==> config.mk <==
export PLATFORM = asap7
export DESIGN_NAME = bcd_display_scan
export DESIGN_NICKNAME = d
export VERILOG_FILES = /design/src/rtl/bcd_display_scan.sv
export SDC_FILE = /design/constraint.sdc
export NUM_CORES = 1
export LEC_CHECK = 0
export ABC_CLOCK_PERIOD_IN_PS = 500
export BUFFER_PORTS_ARGS = -buffer_cell BUFx2_ASAP7_75t_R
export CAP_MARGIN = 40
export CORE_MARGIN = 1
export CORE_UTILIZATION = 60
export CORNER = WC
export DETAILED_ROUTE_END_ITERATION = 8
export GPL_TIMING_DRIVEN = 0
export PLACE_DENSITY = 0.89
export SYNTH_ARGS = -nofsm -noshare
export SYNTH_HDL_FRONTEND = slang
export SYNTH_SLANG_ARGS = --single-unit
export TNS_END_PERCENT = 5
==> constraint.sdc <==
# times in ps, capacitances in fF
create_clock -name CLK -period 500 [get_ports CLK]
set_input_delay 25 -clock CLK [delete_from_list [all_inputs] [get_ports CLK]]
set_output_delay 25 -clock CLK [all_outputs]
set_load 3 [all_outputs]
==> src/rtl/bcd_display_scan.sv <==
// Four-digit, time-multiplexed seven-segment driver for the BCD converter output.
// A LOAD strobe captures ONES/TENS/HUNDREDS/SIGN into a shadow copy; the copy moves to the
// displayed (active) registers only at a frame boundary, so one frame never mixes two results.
// Digit 0 = ones, 1 = tens, 2 = hundreds, 3 = sign. SEG and AN are active low and registered.
// Optional build macro: LEADING_ZERO_BLANK_EN blanks leading zeros on the hundreds and tens digits.
module bcd_display_scan #(
    parameter int unsigned REFRESH_DIV = 50000,
    parameter int unsigned CNT_W       = 16
) (
    input  logic       CLK,
    input  logic       RST,
    input  logic [3:0] ONES,
    input  logic [3:0] TENS,
    input  logic [1:0] HUNDREDS,
    input  logic       SIGN,
    input  logic       LOAD,
    output logic [6:0] SEG,
    output logic [3:0] AN,
    output logic       FRAME_DONE
);

    localparam logic [CNT_W-1:0] PRESC_MAX = CNT_W'(REFRESH_DIV - 1);
    localparam logic [CNT_W-1:0] PRESC_ONE = CNT_W'(1);

    localparam logic [6:0] SEG_BLANK = 7'h7F;
    localparam logic [6:0] SEG_MINUS = 7'h3F;

    // Active-low segment pattern {g,f,e,d,c,b,a} for one BCD code; 10-15 are blank.
    function automatic logic [6:0] seg_decode(input logic [3:0] code);
        logic [6:0] pat;
        pat = SEG_BLANK;
        unique case (code)
            4'd0:    pat = 7'h40;
            4'd1:    pat = 7'h79;
            4'd2:    pat = 7'h24;
            4'd3:    pat = 7'h30;
            4'd4:    pat = 7'h19;
            4'd5:    pat = 7'h12;
            4'd6:    pat = 7'h02;
            4'd7:    pat = 7'h78;
            4'd8:    pat = 7'h00;
            4'd9:    pat = 7'h10;
            default: pat = SEG_BLANK;
        endcase
        return pat;
    endfunction

    // Scan timing
    logic [CNT_W-1:0] presc_q, presc_d;
    logic [1:0]       idx_q, idx_d;
    logic             tick;
    logic             boundary;

    // Captured-but-not-yet-shown result
    logic [3:0] shadow_ones_q, shadow_ones_d;
    logic [3:0] shadow_tens_q, shadow_tens_d;
    logic [1:0] shadow_hund_q, shadow_hund_d;
    logic       shadow_sign_q, shadow_sign_d;
    logic       pending_q, pending_d;

    // Result currently on the display
    logic [3:0] active_ones_q, active_ones_d;
    logic [3:0] active_tens_q, active_tens_d;
    logic [1:0] active_hund_q, active_hund_d;
    logic       active_sign_q, active_sign_d;

    // Registered outputs
    logic [6:0] seg_q, seg_d;
    logic [3:0] an_q, an_d;
    logic       frame_done_q, frame_done_d;

    // Prescaler and digit index: index advances once per REFRESH_DIV cycles.
    always_comb begin
        tick     = (presc_q == PRESC_MAX);
        boundary = tick && (idx_q == 2'd3);
        presc_d  = tick ? '0 : presc_q + PRESC_ONE;
        idx_d    = tick ? idx_q + 2'd1 : idx_q;
    end

    // Double buffer: LOAD fills the shadow; the boundary tick promotes it. A LOAD on the
    // boundary tick itself goes straight to the display and leaves nothing pending.
    always_comb begin
        shadow_ones_d = shadow_ones_q;
        shadow_tens_d = shadow_tens_q;
        shadow_hund_d = shadow_hund_q;
        shadow_sign_d = shadow_sign_q;
        pending_d     = pending_q;
        active_ones_d = active_ones_q;
        active_tens_d = active_tens_q;
        active_hund_d = active_hund_q;
        active_sign_d = active_sign_q;

        if (LOAD) begin
            shadow_ones_d = ONES;
            shadow_tens_d = TENS;
            shadow_hund_d = HUNDREDS;
            shadow_sign_d = SIGN;
            if (boundary) begin
                active_ones_d = ONES;
                active_tens_d = TENS;
                active_hund_d = HUNDREDS;
                active_sign_d = SIGN;
                pending_d     = 1'b0;
            end else begin
                pending_d     = 1'b1;
            end
        end else if (boundary && pending_q) begin
            active_ones_d = shadow_ones_q;
            active_tens_d = shadow_tens_q;
            active_hund_d = shadow_hund_q;
            active_sign_d = shadow_sign_q;
            pending_d     = 1'b0;
        end
    end

    // Digit multiplexer and segment decode for the digit selected this cycle.
    always_comb begin
        seg_d = SEG_BLANK;
        an_d  = ~(4'b0001 << idx_q);
        unique case (idx_q)
            2'd0: seg_d = seg_decode(active_ones_q);
            2'd1: begin
`ifdef LEADING_ZERO_BLANK_EN
                if (active_hund_q == 2'd0 && active_tens_q == 4'd0) begin
                    seg_d = SEG_BLANK;
                end else begin
                    seg_d = seg_decode(active_tens_q);
                end
`else
                seg_d = seg_decode(active_tens_q);
`endif
            end
            2'd2: begin
`ifdef LEADING_ZERO_BLANK_EN
                if (active_hund_q == 2'd0) begin
                    seg_d = SEG_BLANK;
                end else begin
                    seg_d = seg_decode({2'b00, active_hund_q});
                end
`else
                seg_d = seg_decode({2'b00, active_hund_q});
`endif
            end
            2'd3: seg_d = active_sign_q ? SEG_MINUS : SEG_BLANK;
            default: seg_d = SEG_BLANK;
        endcase
        frame_done_d = boundary;
    end

    // Scan state registers.
    always_ff @(posedge CLK or posedge RST) begin
        if (RST) begin
            presc_q <= '0;
            idx_q   <= 2'd0;
        end else begin
            presc_q <= presc_d;
            idx_q   <= idx_d;
        end
    end

    // Shadow, pending and active result registers.
    always_ff @(posedge CLK or posedge RST) begin
        if (RST) begin
            shadow_ones_q <= 4'd0;
            shadow_tens_q <= 4'd0;
            shadow_hund_q <= 2'd0;
            shadow_sign_q <= 1'b0;
            pending_q     <= 1'b0;
            active_ones_q <= 4'd0;
            active_tens_q <= 4'd0;
            active_hund_q <= 2'd0;
            active_sign_q <= 1'b0;
        end else begin
            shadow_ones_q <= shadow_ones_d;
            shadow_tens_q <= shadow_tens_d;
            shadow_hund_q <= shadow_hund_d;
            shadow_sign_q <= shadow_sign_d;
            pending_q     <= pending_d;
            active_ones_q <= active_ones_d;
            active_tens_q <= active_tens_d;
            active_hund_q <= active_hund_d;
            active_sign_q <= active_sign_d;
        end
    end

    // Output registers: one cycle behind index/active, all display lines off in reset.
    always_ff @(posedge CLK or posedge RST) begin
        if (RST) begin
            seg_q        <= SEG_BLANK;
            an_q         <= 4'b1111;
            frame_done_q <= 1'b0;
        end else begin
            seg_q        <= seg_d;
            an_q         <= an_d;
            frame_done_q <= frame_done_d;
        end
    end

    assign SEG        = seg_q;
    assign AN         = an_q;
    assign FRAME_DONE = frame_done_q;

endmodule

* Word-level counts from Yosys, hierarchy flattened *
Memory sizes are Yosys's and may differ from the RTL's.
Index checks and enable logic that the tools add are counted.
W data, S select, Z words.

storage, ports and cells
  register bits after elaboration = 53
  ROM bits = 224
  word-level logic and storage cells = 53
  memories kept = 2

cells by class
  add/subtract/negate cells = 2
  eq/ne operators = 8
  shift operators = 1
  multiplexer cells = 19
  bitwise operators = 1
  reduce and logical (&&, ||, !) cells = 6

memory list
  memory           depth  width  read ports  clocked after memory_dff  write ports  RTL line  source
  (no name shown)  16     7      1           0                         0            32        unique case (code)
  (no name shown)  16     7      1           0                         0            32

operators by type and width
  operator                 count
  $pmux W7 S4              2
  $mux W4                  6
  $add A16 B1 Y16 const B  1
  $eq A16 B16 Y1 const B   1
  $mux W16                 1
  $eq A2 B2 Y1 const B     4
  $mux W7                  1
  $mux W1                  6
  $mux W2                  3
  $eq A2 B1 Y1 const B     2
  $logic_not A2 Y1         2
  $not A4 Y4               1
  $shl A1 B2 Y4 const A    1
  $add A2 B1 Y2 const B    1
  $logic_and A1 B1 Y1      2
  $ne A2 B1 Y1 const B     1
  $reduce_and A2 Y1        1
  $reduce_bool A2 Y1       1

* Logic depth before layout (Yosys ltp) *
Gate-level depths: netlist of the first run.

  depth in word-level cells = 5
  mapped depth = 7
  mapped depth without buffers = 5

* Worst setup path after synthesis of the first run *
Ideal clock, no wire load.

  kind = register to register
  from = register presc_q[0]
  to = register presc_q[14]
  arrival = 444.1 ps
  required time = 489.4 ps
  setup slack = 45.4 ps
  cell stages (with the launch flop) = 7
  buffers on the path = 2
  path through = DFFASRHQNx1 -> OR4x2 -> OR5x1 -> BUFx6f -> OR2x6 -> OA211x2 -> BUFx6f

between the ends
  cells in the longest elaborated chain, start to end = 2
  elaborated cells on any way between the ends = 3
  those cells by class = add/sub (1); eq/ne (1); mux (1)

ends and longest elaborated chain
  item                                               RTL line  source
  start: declaration                                 49        logic [CNT_W-1:0] presc_q, presc_d;
  start signal: assignment                           156       presc_q <= presc_d;
  $add A16 B1 Y16 or $eq A16 B16 Y1 (tied branches)  76, 74
  $mux W16 (*)                                       76        presc_d = tick ? '0 : presc_q + PRESC_ONE;
  named net presc_d[14]                              49

The timed path passes the listed nets; every way through them passes the cells marked *.
A chain may end at the register's enable or synchronous reset.

* Worst setup path after layout of the first run *
Ends and elaborated chain as after synthesis.

==> results of run 1 <==
==> worst max-delay path, cell delays in order (launching register included) <==
cell         delay [ps]
DFFASRHQNx1         132
OR4x2                98
OR5x1                83
BUFx6f               35
OR2x6                46
OA211x2              61
BUFx6f               27
==> per-layer routing <==
metal,global-route usage [%],routed length (um),vias to the layer above
M7,0,0,-
M6,0,0,0
M5,2.52,18,0
M2,17.0,218,1469
M1,-,-,1046
M4,2.34,67,13
M3,17.6,338,140
==> how the worst min path moves through the flow <==
| stage | startpoint | endpoint | slack, ps | cells past startpoint |
|---|---|---|---|---|
| CTS | RST | presc_q[3]$_DFF_PP0_ | 7 | 4 |
| detailed placement | RST | presc_q[3]$_DFF_PP0_ | 64 | 2 |
| finish | RST | presc_q[3]$_DFF_PP0_ | 7 | 4 |
| floorplan | LOAD | pending_q$_DFFE_PP0P_ | 40 | 1 |
| global placement | TENS[1] | shadow_tens_q[1]$_DFFE_PP0P_ | 67 | 2 |
| global route | RST | presc_q[10]$_DFF_PP0_ | 5 | 4 |
==> through the flow <==
stage	hold WS, ps	utilization, %
after floorplan	39.9	-
after global placement	67.4	69.9
after detailed placement	64.2	70.5
after CTS	6.92	74.4
after global routing	4.84	74.4
final	6.87	74.4
==> layout by cell type (no fill, tap or decap) <==
cell type and n:
OA211x2 5, OAI21x1 8, OR5x1 2, BUFx6f 3, NAND3x1 1, NOR3x1 1
AND2x2 7, OR2x4 1, OA22x2 1, XNOR2x2 6, OR2x2 6, INVx3 2
NOR2x1 3, OR3x1 9, NAND2x1 21, AO32x1 2, AND3x1 5, BUFx2 70
AO21x1 33, DFFASRHQNx1 53, BUFx16f 1, INVx1 35, BUFx10 1, OR4x1 5
BUFx3 1, OA31x2 11, OR4x2 3, TIEHIx1 53, OR2x6 1, XOR2x2 4
AO22x1 2, OA21x2 19
==> power by group through the flow <==
stage / clock, W / combinational, W / sequential (W)
2_1_floorplan: 0 / 0.0000180 / 0.0000827
3_3_place_gp: 0 / 0.0000217 / 0.0000829
3_5_place_dp: 0 / 0.0000227 / 0.0000828
4_1_cts: 0.0000447 / 0.0000255 / 0.0000804
5_1_grt: 0.0000472 / 0.0000272 / 0.0000807
6_report: 0.0000445 / 0.0000258 / 0.0000804
==> cell type report <==
cell class                 instances  area share [%]
sequential                        53            40.9
multi-input combinational        156            34.9
timing repair buffer              53            8.37
tie                               53            4.72
tap                               60            3.56
inverter                          36            3.26
buffer                            17            3.00
clock buffer                       6            1.16
clock inverter                     1           0.148
==> state kept, by name (all words and copies together), names as in the netlist <==
signal / count
AN: 4
FRAME_DONE: 1
SEG: 7
active_hund_q: 2
active_ones_q: 4
active_sign_q: 1
active_tens_q: 4
idx_q: 2
pending_q: 1
presc_q: 16
shadow_hund_q: 2
shadow_ones_q: 4
shadow_sign_q: 1
shadow_tens_q: 4
==> logic make-up after synthesis <==
group | count (synthesis) | share of synthesized area, %
AO/OA/AOI/OAI | 81 | 23.3
XOR/XNOR | 10 | 3.98
buffers and inverters | 53 | 7.55
flip-flops | 53 | 49.8
other | 1 | 0.108
AND/OR/NAND/NOR | 65 | 15.3
==> what timing repair did <==
action,in CTS,in global routing
setup buffers,0,0
hold buffers,27,0
hold endpoints to repair,46,0
==> metrics.md, run 1 <==
| Metric | Value |
|---|---|
| Sink Count | between 50 and 60 |
| DRT Pass-1 Iters | 3 |
| Data required, critical path | 587 ps |
| Startpoint types | flop |
| P per Cell Area | 3070 mW/mm^2 |
| Sw frac | 29.4% |
| Area of the multi-input gates | 17.2 um^2 |
| Syn Area/Cell | 0.153 um^2 |
| Total GRT Usage | 8.12% |
| I/O Buffers | 25 |
| CTS tree | done |
| Worst Setup EP | presc_q[14]$_DFF_PP0_ |
| Fin crit share | 96.5% |
| Minimum clock period | approximately 480 ps |
| IO Pins | 26 |
| Die height | 10.2 um |
| First-pass GRT wire length | between 1000 and 1500 um |
| Synth area leaders | DFFASRHQNx1 (50%), AO21x1 (7.2%), OA31x2 (6.0%) |
| Fin. Hold Viols | 0 |
| Synth Register Bits | 53 |
| Share of cells above drive strength 1 | 37.9% |
| Placed cell count | approximately 400 |
| Synth top area share | approximately half |
| RSZ-0062 raised after global routing | false |
| Register Area | 20.1 um^2 |
| Min-Delay Path Class | input pin to asynchronous set/reset pin |
| Slew Viols, Final | 0 |
| DP Area | between 40 and 50 um^2 |
| R2R cell count | 6 |
| Final wirelength | 643 um |
| Dpl ws | 28.5 ps |
| Antenna Cells | 0 |
| CTS-repair resized insts | 0 |
| Mapped Cells | 263 |
| Worst EP arrival | 570 ps |
| Post-synth ARST share | between 90% and 100% |
| Worst slew margin | 59.5% |
| Reg-to-reg slack, setup | between 15 and 20 ps |
| Layout fillers | about 340 |
| Layout area overhead | 21.8% |
| Combinational share of power | 17.1% |
| Slew @ Worst Pin | 130 ps |
| CP Launch Point | presc_q[0]$_DFF_PP0_ |
| Upper clock frequency limit | 2070 MHz |
| Setup Viol. Count Final | 0 |
| Synth warn | 1 |
| Net count, final | slightly below 400 |
| Post-synth top flop | DFFASRHQNx1 |
| Cell-internal power | 0.000106 W |
| Vias/cell | about 6 |
| Distinct cell type count after synthesis | 29 |
| Num rows | 30 |
| Mapped Area | 40.3 um^2 |
| HPWL after DPL | about 460 um |
| Number of global-route vias before repair | between 2000 and 3000 |
| Clk network pwr share | 29.5% |
| Largest net degree at the start of global routing | 31 |
| Post-route ant nets | 0 |
| Design Area, Final | 49.1 um^2 |
| CP Max Fanout | 7 |
| Sequential Power Share | 53.3% |
| Worst skew pair latency | 87 ps |
| Cell with the most instances after synthesis | DFFASRHQNx1 |
| Number of DRC markers in iteration 0 | 60 |
| Final Power | around 0.00015 W |
| Placer Congestion | 0.537 |
| Post-synth top cells | DFFASRHQNx1 (53), INVx1 (36), AO21x1 (33) |
| Cts bufs inserted | 5 |
| Crit end category | flop |
| Final setup margin | 17.3 ps |
| Routed len/inst | 1.48 um |
| Worst Skew | roughly 11 ps |
| Largest area contributor in the netlist | DFFASRHQNx1 |
| Via count | 2668 |
| Sw power | 0.0000442 W |
| Worst r2r src | presc_q[0]$_DFF_PP0_ |
| Max-cap violations | 0 |
| Die area | 104 um^2 |
| Outcome | complete, no violations |
| Longest Clk Path Bufs | 2 |
| Depth of the CTS H-tree | 2 |
| Initial core utilization | 61.1% |
| DR DRC count | 0 |
| TNS Setup | 0 ps |
| Clock root buffer | BUFx2 |
| Final non-filler cell total | around 440 |
| CTS clk-pin slew, worst paths | around 69 ps |
| Die Width | a little over 10 um |
| Critical R2R Capture | presc_q[14]$_DFF_PP0_ |
| Leak pwr | 485 nW |
| WS Path Type | flop to flop |
| Core area | roughly 66 um^2 |
| Sequential fraction of the synthesis area | 49.8% |
| Remaining global-route overflow | 0 |
| Peak VDD IR | 1.33 mV |
Power figures use the tool's default switching activity.
==> run 2, diff against run 1 <==
Settings changed: CTS_BUF_LIST set to BUFx8_ASAP7_75t_R BUFx16f_ASAP7_75t_R.
==> metrics.md, run 2 (synthesized netlist as in run 1, its figures left out) <==
| Metric | Value |
|---|---|
| Peak VDD IR | 1.39 mV (+5.0%) |
| WHS | 9.36 ps (+2.49 ps) |
| IO Pins | 26 (unchanged) |
| Via count | 2609 (-2.2%) |
| Data required, critical path | 564 ps (-23 ps) |
| I/O Buffers | 25 (unchanged) |
| Final Power | 0.000162 W (+7.8%) |
| Vias/cell | 6.20 (+1.0%) |
| Placed cell count | 401 (unchanged) |
| Slew Viols, Final | 0 (unchanged) |
| Worst Skew | 4.36 ps (-6.54 ps) |
| Longest Clk Path Bufs | 2 (unchanged) |
| Area of the multi-input gates | 17.2 um^2 (unchanged) |
| Share of cells above drive strength 1 | 35.5% (-2.4 points) |
| Slowest CP cell | DFFASRHQNx1 |
| Cells along the critical path | OR4x2 > OR5x1 > BUFx6f > OR2x6 > OA211x2 > BUFx6f |
| Worst slew margin | 59.5% (about the same) |
| CTS-repair resized insts | 0 (unchanged) |
| DR DRC count | 0 (unchanged) |
| Reg with most FFs | presc_q |
| Register Area | 20.1 um^2 (unchanged) |
| GR Layer Usage M3 | 16.7% (-0.96 points) |
| CP bufs+invs | 2 (unchanged) |
| CTS clk-pin slew, worst paths | 27 ps (-42 ps) |
| WS Path Type | flop to flop |
| Number of DRC markers in iteration 0 | 37 (-38%) |
| RSZ-0062 raised after global routing | false |
| Die height | 10.2 um (unchanged) |
| Outcome | complete, no violations |
| Remaining global-route overflow | 0 (unchanged) |
| Startpoint types | flop |
| WP depth | 6 (unchanged) |
| Fin crit share | 95.6% (-0.95 points) |
| Cts bufs inserted | 5 (unchanged) |
| Post-route ant nets | 0 (unchanged) |
| Depth of the CTS H-tree | 2 (unchanged) |
| Fin. Hold Viols | 0 (unchanged) |
| Leak pwr | 481 nW (-1.0%) |
| DRT Pass-1 Iters | 3 (unchanged) |
| Final non-filler cell total | 421 (-3.2%) |
| Clock root buffer | BUFx8 |
| Die area | 104 um^2 (unchanged) |
| Worst EP arrival | 542 ps (-28 ps) |
| CTS tree | done |
| CP most frequent cell | BUFx6f |
| Total GRT Usage | 7.89% (-0.23 points) |
| Antenna Cells | 0 (unchanged) |
| Post-CTS Setup Inserts | 0 (unchanged) |
| Initial core utilization | 61.1% (unchanged) |
| Net count, final | 375 (-3.6%) |
| Commonest non-fill, non-tap cells in the layout | DFFASRHQNx1 (53), TIEHIx1 (53), BUFx2 (51), INVx1 (35), AO21x1 (33) |
| CP Max Fanout | 7 (unchanged) |
| Crit-path leading delay family | simple AND/OR/NAND/NOR gates |
| Routed len/inst | 1.48 um (+0.11%) |
| Die Width | 10.2 um (unchanged) |
| CP peak stage delay | 120 ps (-12 ps) |
| Design Area, Final | 48.5 um^2 (-1.3%) |
| First-pass GRT wire length | 1060 um (-2.6%) |
| Busiest layer in global routing | M2 |
| Num rows | 30 (unchanged) |
| Max reg flops | 16 (unchanged) |
| Setup Viol. Count Final | 0 (unchanged) |
| Slew @ Worst Pin | 129 ps (-0.0384 ps) |
| P per Cell Area | 3350 mW/mm^2 (+9.2%) |
| Layout area overhead | 20.2% |
| Crit end category | flop |
| Sink Count | 53 (unchanged) |
| Core area | 66.0 um^2 (unchanged) |
| Final wirelength | 623 um (-3.1%) |
| Placer Congestion | 0.537 (unchanged) |
| DP Area | 46.5 um^2 (unchanged) |
| Max-cap violations | 0 (unchanged) |
| Minimum clock period | 478 ps (-4.73 ps) |
| Worst skew pair latency | 70 ps (-17 ps) |
| Number of global-route vias before repair | 2425 (-3.2%) |
| Layout fillers | 336 (-2.0%) |
| Upper clock frequency limit | 2090 MHz (+0.99%) |
| M2 Track Usage GR | 17.1% (+0.019 points) |
| TNS Setup | 0 ps (unchanged) |
| Largest net degree at the start of global routing | 31 (unchanged) |
| M4 Use GR | 2.38% (+0.040 points) |
| HPWL after DPL | 456 um (unchanged) |
| R2R cell count | 6 (unchanged) |
| Min-Delay Path Class | input pin to asynchronous set/reset pin |
[run 2: cell types whose count changed in the layout (fill, tap and decap cells not counted)]
cell	change
INVx2	+1
BUFx8	+5
BUFx2	-19
BUFx10	-1
[run 2: path summary, 6_finish.rpt]
kind / start / endpoint / slack, ps
setup / recovery: presc_q[0]$_DFF_PP0_ / presc_q[14]$_DFF_PP0_ / 22
hold / removal: RST / presc_q[10]$_DFF_PP0_ / 9
setup reg to reg: presc_q[0]$_DFF_PP0_ / presc_q[14]$_DFF_PP0_ / 22
hold reg to reg: presc_q[0]$_DFF_PP0_ / presc_q[0]$_DFF_PP0_ / 94
max in group asynchronous: RST / active_tens_q[0]$_DFFE_PP0P_ / 381
min in group CLK: SIGN / shadow_sign_q$_DFFE_PP0P_ / 17
[run 2: timing repair]
action / 4_1_cts / 5_1_grt
endpoints found under the setup margin: 0 / 0
hold buffers: 13 / 0
endpoints found under the hold margin: 35 / 0
[run 2: layout make-up]
class / instances / share of cell area (%)
plain buffers: 17 / 3.04
multi-input cells: 156 / 35.4
flip-flops and latches: 53 / 41.4
clock inverters: 2 / 0.271
well taps: 60 / 3.61
repair buffers: 39 / 6.37
clock buffers: 5 / 1.80
inverters: 36 / 3.31
tie cells: 53 / 4.78
[run 2: metal layers]
metal / part of all wire, % / wire length [um]
M2: 34 / 214
M3: 51 / 320
M4: 11 / 71
M5: 2.6 / 16
M6: 0 / 0
M7: 0 / 0
[run 2: power by group]
| part | switching, W | leakage [nW] | internal [W] |
|---|---|---|---|
| Combinational | 0.0000125 | 330 | 0.0000114 |
| Clock | 0.0000294 | 18.3 | 0.0000278 |
| Sequential | 0.00000221 | 133 | 0.0000787 |
| Total | 0.0000441 | 481 | 0.000118 |
[run 2: per-stage QoR]
stage,setup WS (ps),util (%)
floorplan,45.4,-
global placement,22.3,69.9
detailed placement,28.5,70.5
finish,22.1,73.4
CTS,23.6,73.4
global route,14.1,73.4
[run 2: worst reg2reg max path: stages (launching register included)]
cell         delay, ps
DFFASRHQNx1        120
OR4x2               98
OR5x1               84
BUFx6f              35
OR2x6               46
OA211x2             61
BUFx6f              28
==> run 3, diff against run 2 <==
Settings changed: CELL_PAD_IN_SITES_DETAIL_PLACEMENT set to 0, CELL_PAD_IN_SITES_GLOBAL_PLACEMENT set to 2, CORE_ASPECT_RATIO set to 2, CORE_UTILIZATION 60 to 42, MAX_ROUTING_LAYER set to M5.
==> metrics.md, run 3 (synthesized netlist as in run 1, its figures left out) <==
| Metric | Value |
|---|---|
| Outcome | complete, no violations |
| Crit end category | flop |
| Core area | 94.4 um^2 (+43%) |
| Hold depth | 3 |
| Layout fillers | 506 (+51%) |
| Slew Viols, Final | 0 (unchanged) |
| Layout area overhead | 24.4% |
| Number of DRC markers in iteration 0 | 39 (+5.4%) |
| I/O Buffers | 25 (unchanged) |
| CP Max Fanout | 7 (unchanged) |
| Peak VDD IR | 1.26 mV (-9.2%) |
| Post-CTS Hold Fix Bufs | 14 (+1) |
| Hold Crit Start | SIGN |
| HPWL after DPL | 500 um (+9.6%) |
| Worst skew pair latency | 70 ps (about the same) |
| Post-CTS Setup Inserts | 0 (unchanged) |
| P per Cell Area | 3360 mW/mm^2 (+0.29%) |
| TNS Setup | 0 ps (unchanged) |
| Worst Hold Path EP | shadow_sign_q$_DFFE_PP0P_ |
| First-pass GRT wire length | 1090 um (+3.2%) |
| Max-cap violations | 0 (unchanged) |
| Number of global-route vias before repair | 2518 (+3.8%) |
| Fin crit share | 95.7% (about the same) |
| Net count, final | 377 (+0.53%) |
| CTS-repair resized insts | 0 (unchanged) |
| Clock root buffer | BUFx8 |
| Share of cells above drive strength 1 | 35.7% (+0.26 points) |
| Final setup margin | 21.6 ps (-0.419 ps) |
| Final Power | 0.000169 W (+3.8%) |
| Final wirelength | 626 um (+0.48%) |
| Antenna Cells | 0 (unchanged) |
| Worst r2r src | presc_q[0]$_DFF_PP0_ |
| Reg-to-reg slack, setup | 22 ps (about the same) |
| Post-route ant nets | 0 (unchanged) |
| Fin util | 53.1% (-20 points) |
| Worst EP arrival | 544 ps (+2 ps) |
| Longest Clk Path Bufs | 2 (unchanged) |
| Die Width | 8.93 um (-12%) |
| Depth of the CTS H-tree | 2 (unchanged) |
| Die area | 142 um^2 (+36%) |
| Die height | 15.9 um (+56%) |
| Leak pwr | 489 nW (+1.8%) |
| Startpoint types | flop |
| RSZ-0062 raised after global routing | false |
| Dpl ws | 24.9 ps (-3.55 ps) |
| Setup Viol. Count Final | 0 (unchanged) |
| CTS tree | done |
| Remaining global-route overflow | 0 (unchanged) |
| Total GRT Usage | 7.68% (-0.21 points) |
| Critical R2R Capture | presc_q[14]$_DFF_PP0_ |
| WS Path Type | flop to flop |
| Placer Congestion | 0.523 (-2.5%) |
| Fin. Hold Viols | 0 (unchanged) |
| Minimum clock period | 478 ps (+0.419 ps) |
| Worst Skew | 4.27 ps (-0.0883 ps) |
| Initial core utilization | 42.7% (-18 points) |
| R2R cell count | 6 (unchanged) |
| CTS clk-pin slew, worst paths | 27 ps (about the same) |
| DRT Pass-1 Iters | 3 (unchanged) |
| Cts bufs inserted | 5 (unchanged) |
| Largest net degree at the start of global routing | 27 (-13%) |
| Data required, critical path | 566 ps (+2 ps) |
| Num rows | 51 (+70%) |
| Routed len/inst | 1.34 um (-9.2%) |
| Max reg flops | 16 (unchanged) |
| IO Pins | 26 (unchanged) |
| Upper clock frequency limit | 2090 MHz (about the same) |
| DR DRC count | 0 (unchanged) |
| Vias/cell | 5.38 (-13%) |
| Commonest non-fill, non-tap cells in the layout | DFFASRHQNx1 (53), TIEHIx1 (53), BUFx2 (52), INVx1 (36), AO21x1 (33) |
| Min-Delay Path Class | input pin to flop |
| Via count | 2507 (-3.9%) |
| Sink Count | 53 (unchanged) |
| Slew @ Worst Pin | 96.4 ps (-33.1 ps) |
| Reg with most FFs | presc_q |
| Worst slew margin | 69.9% (+10 points) |
## run 3: per-layer routing
metal / GRT usage, % / vias to the layer above / wire (um)
M3: 13.1 / 56 / 347
M4: 1.60 / 13 / 27
M2: 12.0 / 1415 / 238
M7: - / - / 0
M6: - / 0 / 0
M1: - / 1023 / -
M5: 1.66 / 0 / 12
## run 3: worst max-delay path, stage by stage, from the launching register on
cell	delay, ps
DFFASRHQNx1	120
OR4x2	100
OR5x1	84
BUFx6f	36
OR2x6	46
OA211x2	60
BUFx6f	27
## run 3: layout make-up
type | instances | area [um^2] | share of cell area (%)
Buffer | 17 | 1.47 | 2.93
Inverter | 36 | 1.60 | 3.20
Multi-Input combinational cell | 156 | 17.2 | 34.2
Clock inverter | 2 | 0.117 | 0.232
Timing Repair Buffer | 41 | 3.40 | 6.77
Sequential cell | 53 | 20.1 | 40.0
Tap cell | 102 | 2.97 | 5.93
Clock buffer | 6 | 1.05 | 2.09
Tie cell | 53 | 2.32 | 4.62
## run 3: stage by stage
stage | hold slack, ps | cell area (um^2) | instances
after global routing | 13.5 | 50.2 | 466
after detailed placement | 50.1 | 48.0 | 444
final | 15.4 | 50.2 | 466
after global placement | 67.2 | 47.4 | 442
after CTS | 14.1 | 50.2 | 466
after floorplan | 39.9 | 42.6 | 315
## run 3: worst max path at each step
stage          cells past startpoint                 start               endpoint
2_1_floorplan                      6  presc_q[0]$_DFF_PP0_  presc_q[14]$_DFF_PP0_
3_3_place_gp                       2                   RST        AN[1]$_DFF_PP1_
3_5_place_dp                       6  presc_q[0]$_DFF_PP0_  presc_q[14]$_DFF_PP0_
4_1_cts                            6  presc_q[0]$_DFF_PP0_  presc_q[14]$_DFF_PP0_
5_1_grt                            6  presc_q[0]$_DFF_PP0_  presc_q[14]$_DFF_PP0_
6_report                           6  presc_q[0]$_DFF_PP0_  presc_q[14]$_DFF_PP0_
## run 3: report_power, final
group | total [W] | internal (W) | switching (W)
combinational | 0.0000246 | 0.0000119 | 0.0000124
sequential | 0.0000809 | 0.0000786 | 0.00000217
clock | 0.0000631 | 0.0000329 | 0.0000302
